<file path="config.mk">
export PLATFORM = asap7
export DESIGN_NAME = tone_decoder
export DESIGN_NICKNAME = d
export VERILOG_FILES = /design/src/rtl/tone_pkg.sv /design/src/rtl/sync_rise.sv /design/src/rtl/tone_decoder.sv
export SDC_FILE = /design/constraint.sdc
export NUM_CORES = 1
export LEC_CHECK = 0
export BUFFER_PORTS_ARGS = -buffer_cell BUFx2_ASAP7_75t_R
export CAP_MARGIN = 10
export CORE_ASPECT_RATIO = 0.8
export CORE_UTILIZATION = 55
export CORNER = BC
export CTS_CLUSTER_DIAMETER = 5
export DETAILED_ROUTE_END_ITERATION = 16
export PLACE_DENSITY = 0.87
export SLEW_MARGIN = 10
export SYNTH_ARGS = -nofsm -noshare
export SYNTH_HDL_FRONTEND = slang
export SYNTH_HIERARCHICAL = 1
export SYNTH_MINIMUM_KEEP_SIZE = 0
export SYNTH_SLANG_ARGS = --single-unit
export TNS_END_PERCENT = 50
</file>
<file path="constraint.sdc">
# times in ps, capacitances in fF
create_clock -name clk -period 445 [get_ports clk]
set_input_delay 89 -clock clk [delete_from_list [all_inputs] [get_ports clk]]
set_output_delay 89 -clock clk [all_outputs]
set_load 5 [all_outputs]
</file>
<file path="src/rtl/tone_pkg.sv">
// Shared constants for the buzzer tone family: FSM encoding, mode codes and
// the nominal period / tolerance / timeout calculation used by driver and decoder.
package tone_pkg;

   typedef enum logic [1:0] {
      SILENT = 2'd0,
      ARMED  = 2'd1,
      LOCKED = 2'd2
   } state_e;

   localparam logic [1:0] MODE_OFF     = 2'd0;
   localparam logic [1:0] MODE_BASE    = 2'd1;
   localparam logic [1:0] MODE_HALF    = 2'd2;
   localparam logic [1:0] MODE_QUARTER = 2'd3;

   localparam int unsigned SEL_PERIOD  = 0;
   localparam int unsigned SEL_TOL     = 1;
   localparam int unsigned SEL_TIMEOUT = 2;

   // Mode k has period HALF_PERIOD << k, so a left shift by the mode code gives Pk.
   function automatic logic [63:0] tone_const(input logic [63:0] half_period,
                                              input int unsigned tol_shift,
                                              input int unsigned sel,
                                              input logic [1:0]  mode);
      logic [63:0] p;
      logic [63:0] p3;
      logic [63:0] result;
      p  = half_period << mode;
      p3 = half_period << 3;
      case (sel)
         SEL_PERIOD: result = p;
         SEL_TOL:    result = p >> tol_shift;
         default:    result = p3 + (p3 >> tol_shift) + 64'd1;
      endcase
      return result;
   endfunction

endpackage

</file>
<file path="src/rtl/sync_rise.sv">
// Two-flop synchronizer followed by a registered one-cycle rising-edge pulse.
module sync_rise (
   input  logic clk,
   input  logic RSTn,
   input  logic d,
   output logic rise
);

   logic sync_p0;
   logic sync_p1;

   // rise is taken from the first two stages so it appears one edge after sync_p0 sees the high
   always_ff @(posedge clk or negedge RSTn) begin
      if (!RSTn) begin
         sync_p0 <= 1'b0;
         sync_p1 <= 1'b0;
         rise    <= 1'b0;
      end else begin
         sync_p0 <= d;
         sync_p1 <= sync_p0;
         rise    <= sync_p0 & ~sync_p1;
      end
   end

endmodule

</file>
<file path="src/rtl/tone_decoder.sv">
// Measures the rising-edge period of tone_i and decodes it back to the 2-bit
// buzzer mode that would have generated it.
module tone_decoder
   import tone_pkg::*;
#(
   parameter int unsigned HALF_PERIOD = 50000001,
   parameter int unsigned TOL_SHIFT   = 4,
   parameter int unsigned CNT_W       = 30
) (
   input  logic             clk,
   input  logic             RSTn,
   input  logic             tone_i,
   output logic [7:0]       mode_o,
   output logic             locked_o,
   output logic             change_o,
   output logic             err_o,
   output logic [CNT_W-1:0] period_o
);

   localparam logic [63:0] HP = 64'(HALF_PERIOD);

   localparam logic [CNT_W-1:0] P1 = CNT_W'(tone_const(HP, TOL_SHIFT, SEL_PERIOD, MODE_BASE));
   localparam logic [CNT_W-1:0] P2 = CNT_W'(tone_const(HP, TOL_SHIFT, SEL_PERIOD, MODE_HALF));
   localparam logic [CNT_W-1:0] P3 = CNT_W'(tone_const(HP, TOL_SHIFT, SEL_PERIOD, MODE_QUARTER));
   localparam logic [CNT_W-1:0] T1 = CNT_W'(tone_const(HP, TOL_SHIFT, SEL_TOL, MODE_BASE));
   localparam logic [CNT_W-1:0] T2 = CNT_W'(tone_const(HP, TOL_SHIFT, SEL_TOL, MODE_HALF));
   localparam logic [CNT_W-1:0] T3 = CNT_W'(tone_const(HP, TOL_SHIFT, SEL_TOL, MODE_QUARTER));
   localparam logic [CNT_W-1:0] TIMEOUT = CNT_W'(tone_const(HP, TOL_SHIFT, SEL_TIMEOUT, MODE_OFF));

   logic             rise;
   logic [CNT_W-1:0] cnt;
   logic [CNT_W-1:0] p_meas;
   logic             match;
   logic [1:0]       match_mode;
   logic [1:0]       mode_q;
   state_e           state;

   sync_rise u_sync_rise (
      .clk  (clk),
      .RSTn (RSTn),
      .d    (tone_i),
      .rise (rise)
   );

   always_ff @(posedge clk or negedge RSTn) begin
      if (!RSTn) begin
         cnt <= '0;
      end else if (rise) begin
         cnt <= '0;
      end else if (cnt != TIMEOUT) begin
         cnt <= cnt + CNT_W'(1);
      end
   end

   assign p_meas = cnt + CNT_W'(1);

   // Windows cannot overlap for TOL_SHIFT >= 2, so priority order is irrelevant.
   always_comb begin
      match      = 1'b0;
      match_mode = MODE_OFF;
      if (p_meas >= P1 - T1 && p_meas <= P1 + T1) begin
         match      = 1'b1;
         match_mode = MODE_BASE;
      end else if (p_meas >= P2 - T2 && p_meas <= P2 + T2) begin
         match      = 1'b1;
         match_mode = MODE_HALF;
      end else if (p_meas >= P3 - T3 && p_meas <= P3 + T3) begin
         match      = 1'b1;
         match_mode = MODE_QUARTER;
      end
   end

   // rise takes precedence over timeout; a saturated count never matches, so that case errors.
   always_ff @(posedge clk or negedge RSTn) begin
      if (!RSTn) begin
         state    <= SILENT;
         mode_q   <= MODE_OFF;
         locked_o <= 1'b0;
         change_o <= 1'b0;
         err_o    <= 1'b0;
         period_o <= '0;
      end else begin
         change_o <= 1'b0;
         err_o    <= 1'b0;
         case (state)
            SILENT: begin
               if (rise) state <= ARMED;
            end
            ARMED, LOCKED: begin
               if (rise) begin
                  period_o <= p_meas;
                  if (match) begin
                     state    <= LOCKED;
                     locked_o <= 1'b1;
                     mode_q   <= match_mode;
                     change_o <= (match_mode != mode_q);
                  end else begin
                     state    <= ARMED;
                     locked_o <= 1'b0;
                     err_o    <= 1'b1;
                  end
               end else if (cnt == TIMEOUT) begin
                  state    <= SILENT;
                  locked_o <= 1'b0;
                  mode_q   <= MODE_OFF;
                  change_o <= (mode_q != MODE_OFF);
               end
            end
            default: begin
               state    <= SILENT;
               locked_o <= 1'b0;
            end
         endcase
      end
   end

   assign mode_o = {6'b0, mode_q};

endmodule
</file>
* Word level (Yosys, flattened, before mapping)
Cells that the tools add are included.
** Word-level totals
- Bits in registers :: 70
- Input port bits :: 3
- Logic and storage cells :: 66
- Output and inout bits :: 41
** Cells by class
- Bitwise gates (word level) :: 3
- Eq/ne operators :: 8
- Muxes and demuxes :: 26
- Add/subtract/negate cells :: 1
- Reductions and logical operators :: 12
- Order comparisons :: 6
** Operators by type and width (number)
- $mux W30 :: 2
- $add A30 B1 Y30 const B :: 1
- $eq A30 B29 Y1 const B :: 1
- $ge A30 B27 Y1 const B :: 1
- $ge A30 B28 Y1 const B :: 1
- $ge A30 B29 Y1 const B :: 1
- $le A30 B27 Y1 const B :: 1
- $le A30 B28 Y1 const B :: 1
- $le A30 B29 Y1 const B :: 1
- $ne A30 B29 Y1 const B :: 1
- $mux W2 :: 9
- $mux W1 :: 13
- $reduce_and A2 Y1 :: 3
- $reduce_bool A2 Y1 :: 3
- $pmux W2 S2 :: 1
- $logic_and A1 B1 Y1 :: 3
- $ne A3 B2 Y1 const B :: 1
- $reduce_and A3 Y1 :: 1
- $eq A2 B1 Y1 const B :: 1
- $eq A2 B2 Y1 const B :: 1
- $logic_not A2 Y1 :: 1
- $ne A2 B1 Y1 const B :: 1
- $ne A2 B2 Y1 :: 1
- $ne A2 B2 Y1 const B :: 1
- other kinds (4) :: 5

* Depth between registers and ports, before layout
Gate-level depths: netlist of the first run.
- Depth after elaboration :: 10
- Mapped depth :: 15
- Mapped depth without buffers :: 11

* Hierarchy
Netlist of the first run, hierarchy kept.
** Modules (own cells, without submodules)
- tone_decoder :: cells an instance 548, instances 1, area each 71.792 µm²
- sync_rise :: cells an instance 7, instances 1, area each 1.458 µm²

* Worst setup path after synthesis of the first run
No wires, ideal clock.
- Kind :: flip-flop to flip-flop
- Start :: reg cnt[3]
- End :: reg state[0]
- Data arrival time :: 341.0 ps
- Slack :: 89.4 ps
- Buffers on the path :: 4
- Setup time :: 14.7 ps
- Stages on the path, launching flop included :: 16
- Period minus slack after synthesis :: 355.6 ps
- Cell sequence :: DFFASRHQNx1 > BUFx6f > OR4x1 > BUFx6f > OR2x2 > BUFx6f > OR4x1 > BUFx6f > AO22x2 > OR5x1 > AO21x1 > OA211x2 > OA21x2 > OR3x1 > NOR2x2 > AO21x2
** Between the ends
- Cells in the longest elaborated chain, start to end :: 9
- Elaborated cells on any way between the ends :: 19
- Those cells by class :: add/sub: 1; order compare: 6; eq/ne: 2; mux: 6; reduce/logical: 4
** Ends and longest elaborated chain
- from (decl) :: line tone_decoder.sv:31 : logic [CNT_W-1:0] cnt;
- from (signal assigned) :: line tone_decoder.sv:51 : cnt <= cnt + CNT_W'(1);
- $add A30 B1 Y30 :: line tone_decoder.sv:55 : assign p_meas = cnt + CNT_W'(1);
- $ge A30 B29 Y1 or $le A30 B29 Y1 (tied branches) :: line tone_decoder.sv:67 : end else if (p_meas >= P3 - T3 && p_meas <= P3 + T3) begin
- $logic_and A1 B1 Y1 :: line tone_decoder.sv:67
- $mux W1 :: line tone_decoder.sv:67
- $mux W1 :: line tone_decoder.sv:64 : end else if (p_meas >= P2 - T2 && p_meas <= P2 + T2) begin
- $mux W1 :: line tone_decoder.sv:61 : if (p_meas >= P1 - T1 && p_meas <= P1 + T1) begin
- $mux W2 :: line tone_decoder.sv:92 : if (match) begin
- $mux W2 :: line tone_decoder.sv:90 : if (rise) begin
- $pmux W2 S2 :: line tone_decoder.sv:85 : case (state)
- to (signal assigned) :: line tone_decoder.sv:87 : if (rise) state <= ARMED;
- to (signal assigned) :: line tone_decoder.sv:93 : state <= LOCKED;
- to (signal assigned) :: line tone_decoder.sv:98 : state <= ARMED;
- to (decl) :: line tone_decoder.sv:36 : state_e state;
Several ways; a longest one is shown, not always the timed one.
A chain may end at the register's enable or synchronous reset.

* Worst setup path after layout of the first run
- Start :: reg cnt[12]
- End :: reg mode_q[1]
** Between the ends
- Cells in the longest elaborated chain, start to end :: 8
- Elaborated cells on any way between the ends :: 22
- Those cells by class :: add/sub: 1; order compare: 6; eq/ne: 2; mux: 8; reduce/logical: 5
** Ends and longest elaborated chain
- $add A30 B1 Y30 :: line tone_decoder.sv:55
- $ge A30 B29 Y1 or $le A30 B29 Y1 (tied branches) :: line tone_decoder.sv:67
- $logic_and A1 B1 Y1 :: line tone_decoder.sv:67
- $mux W1 or $mux W2 (tied branches) :: line tone_decoder.sv:67
- $mux W1 or $mux W2 (tied branches) :: line tone_decoder.sv:64
- $mux W1 or $mux W2 (tied branches) :: line tone_decoder.sv:61
- $ne A2 B2 Y1 (no line) or $mux W2 (tied branches)
- $reduce_and A3 Y1 (no line) or $mux W2 (tied branches)
- to (signal assigned) :: line tone_decoder.sv:95 : mode_q <= match_mode;
- to (decl) :: line tone_decoder.sv:35 : logic [1:0] mode_q;
Several ways; a longest one is shown, not always the timed one. The select of a mux whose other input is x is not followed.

==> flow_summary.toml, run 1 <==
[sta]
fin_skew_ps = 3.24
clock.fmax_mhz = 2360
fin_crit_sh_pct = 95.1
rsz0062_at_grt = "no"
tns_ps = 0
period_minus_slack_ps = 423
worstMarginPinSlew_ps = 230
setup_viol = 0
final-hold-violation-count = 0
slew_viol_final = 0
hold_slack_ps = 37.1
relSlewSlack_pct = 28.1

[worst_hold_path]
hold_depth = 1
hold_path.class = "reg -> reg"
min_to = "u_sync_rise/sync_p1$_DFF_PN0_"
min_from = "u_sync_rise/sync_p0$_DFF_PN0_"

[clock_tree]
clkLatencyLatePin_ps = 49
cts_made_buffers = 9
ctsRootBufferMaster = "BUFx4"
cts-resized-gates = 0
htreeDepth = 3
clk_pin_slew_worst_paths_ps = 17
cts.path.max_buffers = 2
cts_setup_buffers = 0
cts_tree = "done"
numClockSinks = 70
hold_buffers = 0

[logic_synthesis]
yosysSeqAreaShare_pct = 36.2
synth_area_per_cell_um2 = 0.132
ys_seq_elements = 70
synth_area_um2 = 73.3
syn-instance-count = 555
async_reset_ff_share_pct = 100
yosysWarningCount = 33
synthFlopType = "DFFASRHQNx1"
synth_cell_types = 45

[floorplan]
io_pins = 44
die_y_um = 12.3
start_util_pct = 57.1
die-area_um2 = 184
core_area_um2 = 128
die_w_um = 14.9
row_count = 37

[placement]
dp_hpwl_um = 1240
gp_congestion = 0.658
io_buffers = 37

[detailed_routing]
via_count = 5729
routed_wl_um = 1670
drt_pass1_iterations = 4
drc = 0
drt-vias-per-instance = 7.85
ant_nets = 0
wl_per_cell_um = 2.29
drt-initial-drc-count = 208

[grt]
grt_pass1_vias = 5184
track_usage_pct = 11.0
grt.busiest_layer = "M2"
grt_use_m3_pct = 22.6
m2_usage_pct = 25.0
m4_usage_pct = 3.88
grt-ovfl-total = 0
grt_first_pass_wirelength_um = 2610
grt_start_max_net_pins = 71

[final_layout]
layout-drive-gt1-share_pct = 30.5
n_antenna_cell = 0
syn_to_final_growth_pct = 10.5
final_net_count = 655
final_cell_mix = "70 x DFFASRHQNx1, 70 x TIEHIx1, 64 x INVx1"

[worst_setup_path]
worst_path_max_delay_cell = "OR4x1"
max_stage_delay_ps = 61
path_class = "reg -> reg"
r2r_end = "mode_q[1]$_DFFE_PN0P_"
arrival_ps = 467
worst_ep_required_time_ps = 489
rr_startpoint = "cnt[12]$_DFFE_PN0P_"
reg2reg_depth = 11
ff2ff_setup_slack_ps = 22
crit_fanout = 12
path_cells = "OR4x1, OR4x1, OR3x1, AO21x1, OA31x2, OA211x2, AO22x1, AOI21x1, OA31x2, NOR2x1, AO21x1"
worstSetupStartpointType = "flip-flop"
crit_path_end_kind = "flip-flop"

[power_and_ir_drop]
p_seq_share_pct = 37.9
internal_power_uw = 293
power_frac_comb_pct = 23.6
power_frac_clock_pct = 38.5
p_sw_share_pct = 35.8
powerDensity_nw_per_um2 = 5630
max-vdd-ir-drop_v = 0.00297
p_leak_nw = 44.5
p_sw_uw = 163

[flow_run]
max_cap_viol_count = 0

[status]
status = "completed"
[worst max-delay path: cells and delay by family (launching register included)]
| kind | cells | cell delay [ps] |
|---|---|---|
| AO/OA/AOI/OAI | 7 | 179 |
| flip-flops | 1 | 60 |
| AND/OR/NAND/NOR | 4 | 172 |
[routing by layer]
| layer | vias up | wire length [µm] |
|---|---|---|
| M6 | 0 | 3 |
| M4 | 74 | 236 |
| M5 | 6 | 49 |
| M1 | 2038 | - |
| M2 | 3088 | 572 |
| M7 | - | 0 |
| M3 | 523 | 809 |
[logic make-up after synthesis]
logic type	count (synthesis)	synth area share [%]
AOI/OAI and AO/OA	116	18.5
xor gates and xnor gates	22	4.84
adders and majority gates	1	0.179
buffers and inverters	103	8.48
DFF	70	36.2
other	3	0.179
and+or+nand+nor	240	31.6
[stage by stage]
step	std cells	worst slack (ps)	area [µm²]	total power, mW	util (%)
after global routing	730	18.5	80.9	0.468	63.0
after CTS	730	31.3	80.9	0.455	63.0
after global placement	715	42.4	79.2	0.282	61.7
after floorplan	628	89.4	76.4	0.268	-
final	730	22.0	80.9	0.456	63.0
after detailed placement	715	33.5	79.2	0.284	61.7
[how the worst max path moves through the flow]
stage | startpoint | end | slack [ps] | cells after the start
3_3_place_gp | cnt[12]$_DFFE_PN0P_ | change_o$_DFF_PN0_ | 42 | 11
2_1_floorplan | cnt[3]$_DFFE_PN0P_ | state[0]$_DFFE_PN0P_ | 89 | 15
6_report | cnt[12]$_DFFE_PN0P_ | mode_q[1]$_DFFE_PN0P_ | 22 | 11
4_1_cts | cnt[12]$_DFFE_PN0P_ | mode_q[1]$_DFFE_PN0P_ | 31 | 11
5_1_grt | cnt[12]$_DFFE_PN0P_ | mode_q[1]$_DFFE_PN0P_ | 19 | 11
3_5_place_dp | cnt[12]$_DFFE_PN0P_ | mode_q[0]$_DFFE_PN0P_ | 33 | 11
[registers in the layout, indices dropped and copies added (netlist names), 2 cells and up]
signal / count
period_o: 30
mode_q: 2
state: 2
cnt: 30
[cell usage after synthesis, types with 13 or more instances]
cell	n	area share (%)
NAND2x1	20	2.4
OA21x2	20	2.8
AND5x1	13	2.1
DFFASRHQNx1	70	36
OR2x2	16	1.9
AO21x1	47	5.6
OR3x1	24	2.9
AND4x1	18	2.5
INVx1	64	3.8
AND3x1	20	2.4
NOR2x1	40	4.8
XNOR2x2	17	3.7
OR4x1	21	2.9
BUFx2	26	2.6
AND2x2	45	5.4
[power by group through the flow]
stage / combinational, mW / sequential [mW] / clock [mW]
after floorplan: 0.0928 / 0.175 / 0
after global placement: 0.106 / 0.176 / 0
after detailed placement: 0.107 / 0.177 / 0
after CTS: 0.107 / 0.173 / 0.175
after global routing: 0.113 / 0.173 / 0.182
final: 0.108 / 0.173 / 0.176
[layout make-up]
class	instances	area, µm²
clock buffers	13	1.57
clock inverters	2	0.175
fillers	646	47.4
inverters	65	2.89
multi-input cells	379	40.4
flip-flops and latches	70	26.5
well taps	74	2.16
tie cells	76	3.32
repair buffers	51	3.92
Power figures use the tool's default switching activity.
==> inputs of run 2 (changes only) <==
RECOVER_POWER = 25   (was not set)
==> run 2 against run 1 <==
Sequential power barely moved. Clock power about the same. Via count shrank 0.28%. Wire length down 0.42%.
==> flow_summary.toml, run 2 (synthesis gave the netlist of run 1 again) <==
[sta]
fin_crit_sh_pct = 95.0
final-hold-violation-count = 0
worstMarginPinSlew_ps = 231
setup_viol = 0
slew_viol_final = 0
rsz0062_at_grt = "no"
relSlewSlack_pct = 27.9
clock.fmax_mhz = 2370
fin_skew_ps = 3.33
tns_ps = 0
hold_slack_ps = 36.4
period_minus_slack_ps = 423

[power_and_ir_drop]
p_seq_share_pct = 38.0
powerDensity_nw_per_um2 = 5620
power_frac_clock_pct = 38.4
p_sw_share_pct = 35.6
power_uw = 455
internal_power_uw = 293
p_leak_nw = 44.4
max-vdd-ir-drop_v = 0.00296
power_frac_comb_pct = 23.6
p_sw_uw = 162

[clock_tree]
ctsRootBufferMaster = "BUFx4"
clk_pin_slew_worst_paths_ps = 17
numClockSinks = 70
cts_tree = "done"
hold_buffers = 0
cts_made_buffers = 9
clkLatencyLatePin_ps = 48
cts-resized-gates = 0
cts.path.max_buffers = 2
htreeDepth = 3
cts_setup_buffers = 0

[worst_hold_path]
hold_path.class = "reg -> reg"

[final_layout]
layout-drive-gt1-share_pct = 30.5
n_antenna_cell = 0
final_net_count = 655
syn_to_final_growth_pct = 10.4
final_cell_mix = "70 x DFFASRHQNx1, 70 x TIEHIx1, 64 x INVx1"
reg_top3 = "cnt (30), period_o (30)"

[worst_setup_path]
crit_fanout = 12
crit_path_end_kind = "flip-flop"
worstSetupStartpointType = "flip-flop"
worst_ep_required_time_ps = 488
path_class = "reg -> reg"
arrival_ps = 466

[grt]
track_usage_pct = 11.0
grt_start_max_net_pins = 71
grt_first_pass_wirelength_um = 2610
grt-ovfl-total = 0
grt_pass1_vias = 5184

[floorplan]
start_util_pct = 57.1
core_area_um2 = 128
die_y_um = 12.3
die-area_um2 = 184
row_count = 37
io_pins = 44
die_w_um = 14.9

[detailed_routing]
drt-initial-drc-count = 225
wl_per_cell_um = 2.28
ant_nets = 0
drc = 0
drt_pass1_iterations = 4
drt-vias-per-instance = 7.83
via_count = 5713
m2_length_um = 570
wl_m4_um = 233
wl_m3_um = 805
routed_wl_um = 1660

[placement]
gp_congestion = 0.658
dp_hpwl_um = 1240
io_buffers = 37

[flow_run]
max_cap_viol_count = 0

[status]
status = "completed"
run 2: changes by cell type in the layout (fill, tap and decap cells not counted):
cell    before  now
AND2x2      45   46
AND2x4       1    0
run 2: routing by layer:
metal	up-vias	GRT usage, %	share of wire (%)
M1	2038	-	-
M2	3055	25.0	34
M3	543	22.6	48
M4	73	3.88	14
M5	4	2.57	3.1
M6	0	0	0.24
M7	-	0	0
run 2: worst paths after layout:
| path | from | endpoint | slack [ps] | cells after the start |
|---|---|---|---|---|
| setup / recovery | cnt[12]$_DFFE_PN0P_ | mode_q[1]$_DFFE_PN0P_ | 22 | 11 |
| hold reg to reg | u_sync_rise/sync_p0$_DFF_PN0_ | u_sync_rise/sync_p1$_DFF_PN0_ | 36 | 1 |
| min in group asynchronous | RSTn | period_o[22]$_DFFE_PN0P_ | 84 | 1 |
| max in group asynchronous | RSTn | cnt[5]$_DFFE_PN0P_ | 315 | 1 |
| setup reg to reg | cnt[12]$_DFFE_PN0P_ | mode_q[1]$_DFFE_PN0P_ | 22 | 11 |
| hold / removal | u_sync_rise/sync_p0$_DFF_PN0_ | u_sync_rise/sync_p1$_DFF_PN0_ | 36 | 1 |
run 2: layout make-up:
cell class | instances | area [µm²]
clock buffer | 13 | 1.57
clock inverter | 2 | 0.175
fill | 647 | 47.5
inverter | 65 | 2.89
multi-input combinational | 379 | 40.3
sequential | 70 | 26.5
tap | 74 | 2.16
tie | 76 | 3.32
timing repair buffer | 51 | 3.92
run 2: critical path, cell delays in order (launching register included):
cell	delay (ps)
DFFASRHQNx1	60
OR4x1	44
OR4x1	61
OR3x1	54
AO21x1	36
OA31x2	22
OA211x2	27
AO22x1	20
AOI21x1	25
OA31x2	31
NOR2x1	12
AO21x1	17
run 2: power groups by stage:
stage / combinational (mW) / sequential [mW] / clock, mW
floorplan: 0.0928 / 0.175 / 0
global placement: 0.106 / 0.176 / 0
detailed placement: 0.107 / 0.177 / 0
CTS: 0.107 / 0.173 / 0.175
global route: 0.112 / 0.173 / 0.182
finish: 0.107 / 0.173 / 0.175
run 2: metrics by stage:
step / cell area, µm² / std cells / worst slack (ps) / utilization, %
2_1_floorplan: 76.4 / 628 / 89.4 / -
4_1_cts: 80.9 / 730 / 31.3 / 63.0
5_1_grt: 80.9 / 730 / 18.5 / 63.0
3_5_place_dp: 79.2 / 715 / 33.5 / 61.7
6_report: 80.9 / 730 / 22.3 / 63.0
3_3_place_gp: 79.2 / 715 / 42.4 / 61.7
==> inputs of run 3 (changes only) <==
ABC_AREA = 1   (was not set)
PLACE_DENSITY = 0.86   (was 0.87)
==> run 3 against run 2 <==
Synthesized cell count increased by 25%. Via count rose by 0.61%. Clock skew increased by 0.26 ps. First-iteration DRC count fell by 27%. Die area rose by 12%. Design area increased by 14%. Setup slack gained 25 ps. Non-clock buffer count decreased by 12. Wire length down 4.9%. Count of clock-buffer cells in the layout fell by 4. Critical path type unchanged. Largest power group is now registers. Highest routed layer unchanged.
==> flow_summary.toml, run 3 <==
[final_layout]
instances_no_fill = 877
syn_to_final_growth_pct = 9.62
n_antenna_cell = 0
final_net_count = 795
reg_top3 = "cnt (30), period_o (30)"
layout-drive-gt1-share_pct = 16.6
final_common_cell = "NOR2x1"
final_cell_mix = "136 x NOR2x1, 117 x INVx1, 86 x NAND2x1"

[logic_synthesis]
synth.most_common_cell = "NOR2x1"
synthFlopType = "DFFASRHQNx1"
synth_area_um2 = 83.8
yosysWarningCount = 33
yosysTopAreaCellShare_pct = 31.7
synthTopCellsByCount = "136 x NOR2x1, 117 x INVx1, 86 x NAND2x1, 70 x DFFASRHQNx1, 41 x OAI21x1"
synth_area_per_cell_um2 = 0.121
synth_area_leader_cell = "DFFASRHQNx1"
synth_cell_types = 34
async_reset_ff_share_pct = 100
ys_seq_elements = 70
yosysSeqAreaShare_pct = 31.7
ys_top_cells_by_area = "DFFASRHQNx1 32%, NOR2x1 14%, NAND2x1 9.0%, INVx1 6.1%, OAI21x1 5.7%"
syn-instance-count = 692

[sta]
fin_skew_ps = 3.59
rsz0062_at_grt = "no"
worstMarginPinSlew_ps = 161
final-hold-violation-count = 0
setup_viol = 0
relSlewSlack_pct = 49.7
slew_viol_final = 0
tns_ps = 0
fin_crit_sh_pct = 89.4
clock.fmax_mhz = 2510
period_minus_slack_ps = 398

[grt]
track_usage_pct = 9.86
grt-ovfl-total = 0
grt_pass1_vias = 5346
grt_first_pass_wirelength_um = 2570
grt_start_max_net_pins = 54

[clock_tree]
cts.path.max_buffers = 2
hold_buffers = 0
clkLatencyLatePin_ps = 49
cts_tree = "done"
htreeDepth = 3
clk_pin_slew_worst_paths_ps = 20
cts_made_buffers = 9
numClockSinks = 70
cts-resized-gates = 0
ctsRootBufferMaster = "BUFx4"
cts_setup_buffers = 0

[power_and_ir_drop]
powerDensity_nw_per_um2 = 5300
power_frac_comb_pct = 29.3
p_sw_share_pct = 44.7
p_leak_nw = 46.6
p_sw_uw = 218
p_seq_share_pct = 37.6
internal_power_uw = 269
max-vdd-ir-drop_v = 0.00222
power_frac_clock_pct = 33.1

[floorplan]
die_w_um = 15.8
start_util_pct = 56.4
core_area_um2 = 149
die-area_um2 = 206
io_pins = 44
die_y_um = 13.0
row_count = 40

[worst_setup_path]
crit_fanout = 11
setup.worst_path.start = "cnt[0]$_DFFE_PN0P_"
worst_ep_required_time_ps = 480
path_class = "reg -> reg"
arrival_ps = 433
rr_startpoint = "cnt[0]$_DFFE_PN0P_"
crit_path_end_kind = "flip-flop"
worstSetupStartpointType = "flip-flop"

[worst_hold_path]
min_from = "tone_i"
hold_path.class = "in -> reg"

[detailed_routing]
drt_pass1_iterations = 4
routed_wl_um = 1580
drc = 0
wl_m4_um = 203
wl_per_cell_um = 1.80
wl_m3_um = 707
drt-vias-per-instance = 6.55
m2_length_um = 633
drt-initial-drc-count = 164
via_count = 5748
ant_nets = 0
top_layer = "M6"

[flow_run]
max_cap_viol_count = 0

[placement]
io_buffers = 37
gp_congestion = 0.622
place_inst = 861
dp_hpwl_um = 1280

[status]
status = "completed"
run 3: metal layers:
metal / GRT usage, % / up-vias
M5: 2.37 / 2
M3: 18.2 / 358
M2: 24.5 / 3100
M6: 0 / 0
M4: 3.37 / 33
M7: 0 / -
M1: - / 2255
run 3: path summary, 6_finish.rpt:
path	end	slack [ps]	depth (start not counted)
max in group asynchronous	period_o[11]$_DFFE_PN0P_	295	2
worst min-delay path	u_sync_rise/sync_p0$_DFF_PN0_	36	1
min in group asynchronous	period_o[27]$_DFFE_PN0P_	69	1
worst min register to register	u_sync_rise/rise$_DFF_PN0_	39	2
worst max-delay path	change_o$_DFF_PN0_	47	17
worst max register to register	change_o$_DFF_PN0_	47	17
run 3: worst max-delay path, cell delays in order, from the launching register on:
cell         delay, ps
DFFASRHQNx1         64
NOR2x2              22
NAND2x2             27
NOR2x2              35
NAND2x2             31
INVx5               10
NAND2x2             12
OAI21x1             15
AOI21x1             33
AND2x2              25
NAND2x2              8
INVx1               10
OAI21x1             10
AOI21x1             17
NOR2x2              13
AOI21x1             21
OAI21x1             14
NAND2x1              9
run 3: layout make-up:
| class | instances | area (µm²) |
|---|---|---|
| fillers | 801 | 56.8 |
| multi-input cells | 468 | 49.2 |
| flip-flops and latches | 70 | 26.5 |
| inverters | 128 | 5.83 |
| tie cells | 76 | 3.32 |
| repair buffers | 39 | 2.87 |
| well taps | 80 | 2.33 |
| clock buffers | 9 | 0.919 |
| clock inverters | 7 | 0.889 |
run 3: cell families after synthesis:
logic type | synth area share (%)
xor gates and xnor gates | 2.30
and+or+nand+nor | 41.5
DFF | 31.7
AOI/OAI and AO/OA | 14.9
buffers and inverters | 9.51
other | 0.157
run 3: through the flow:
step | power [mW] | util [%] | hold slack [ps] | instance area [µm²] | worst slack, ps
after floorplan | 0.315 | - | 39.4 | 87.0 | 102
after global placement | 0.328 | 60.6 | 39.7 | 90.1 | 59.8
after detailed placement | 0.330 | 60.6 | 40.1 | 90.1 | 53.6
after CTS | 0.489 | 61.8 | 34.8 | 91.9 | 49.6
after global routing | 0.504 | 61.8 | 32.1 | 91.9 | 31.7
final | 0.487 | 61.8 | 35.9 | 91.9 | 47.2
run 3: power by group through the flow:
stage                     registers (mW)  clock network (mW)  logic (mW)
final                              0.183               0.161       0.143
after global routing               0.184               0.171       0.149
after CTS                          0.183               0.163       0.143
after detailed placement           0.188                   0       0.143
after global placement             0.187                   0       0.141
after floorplan                    0.182                   0       0.133
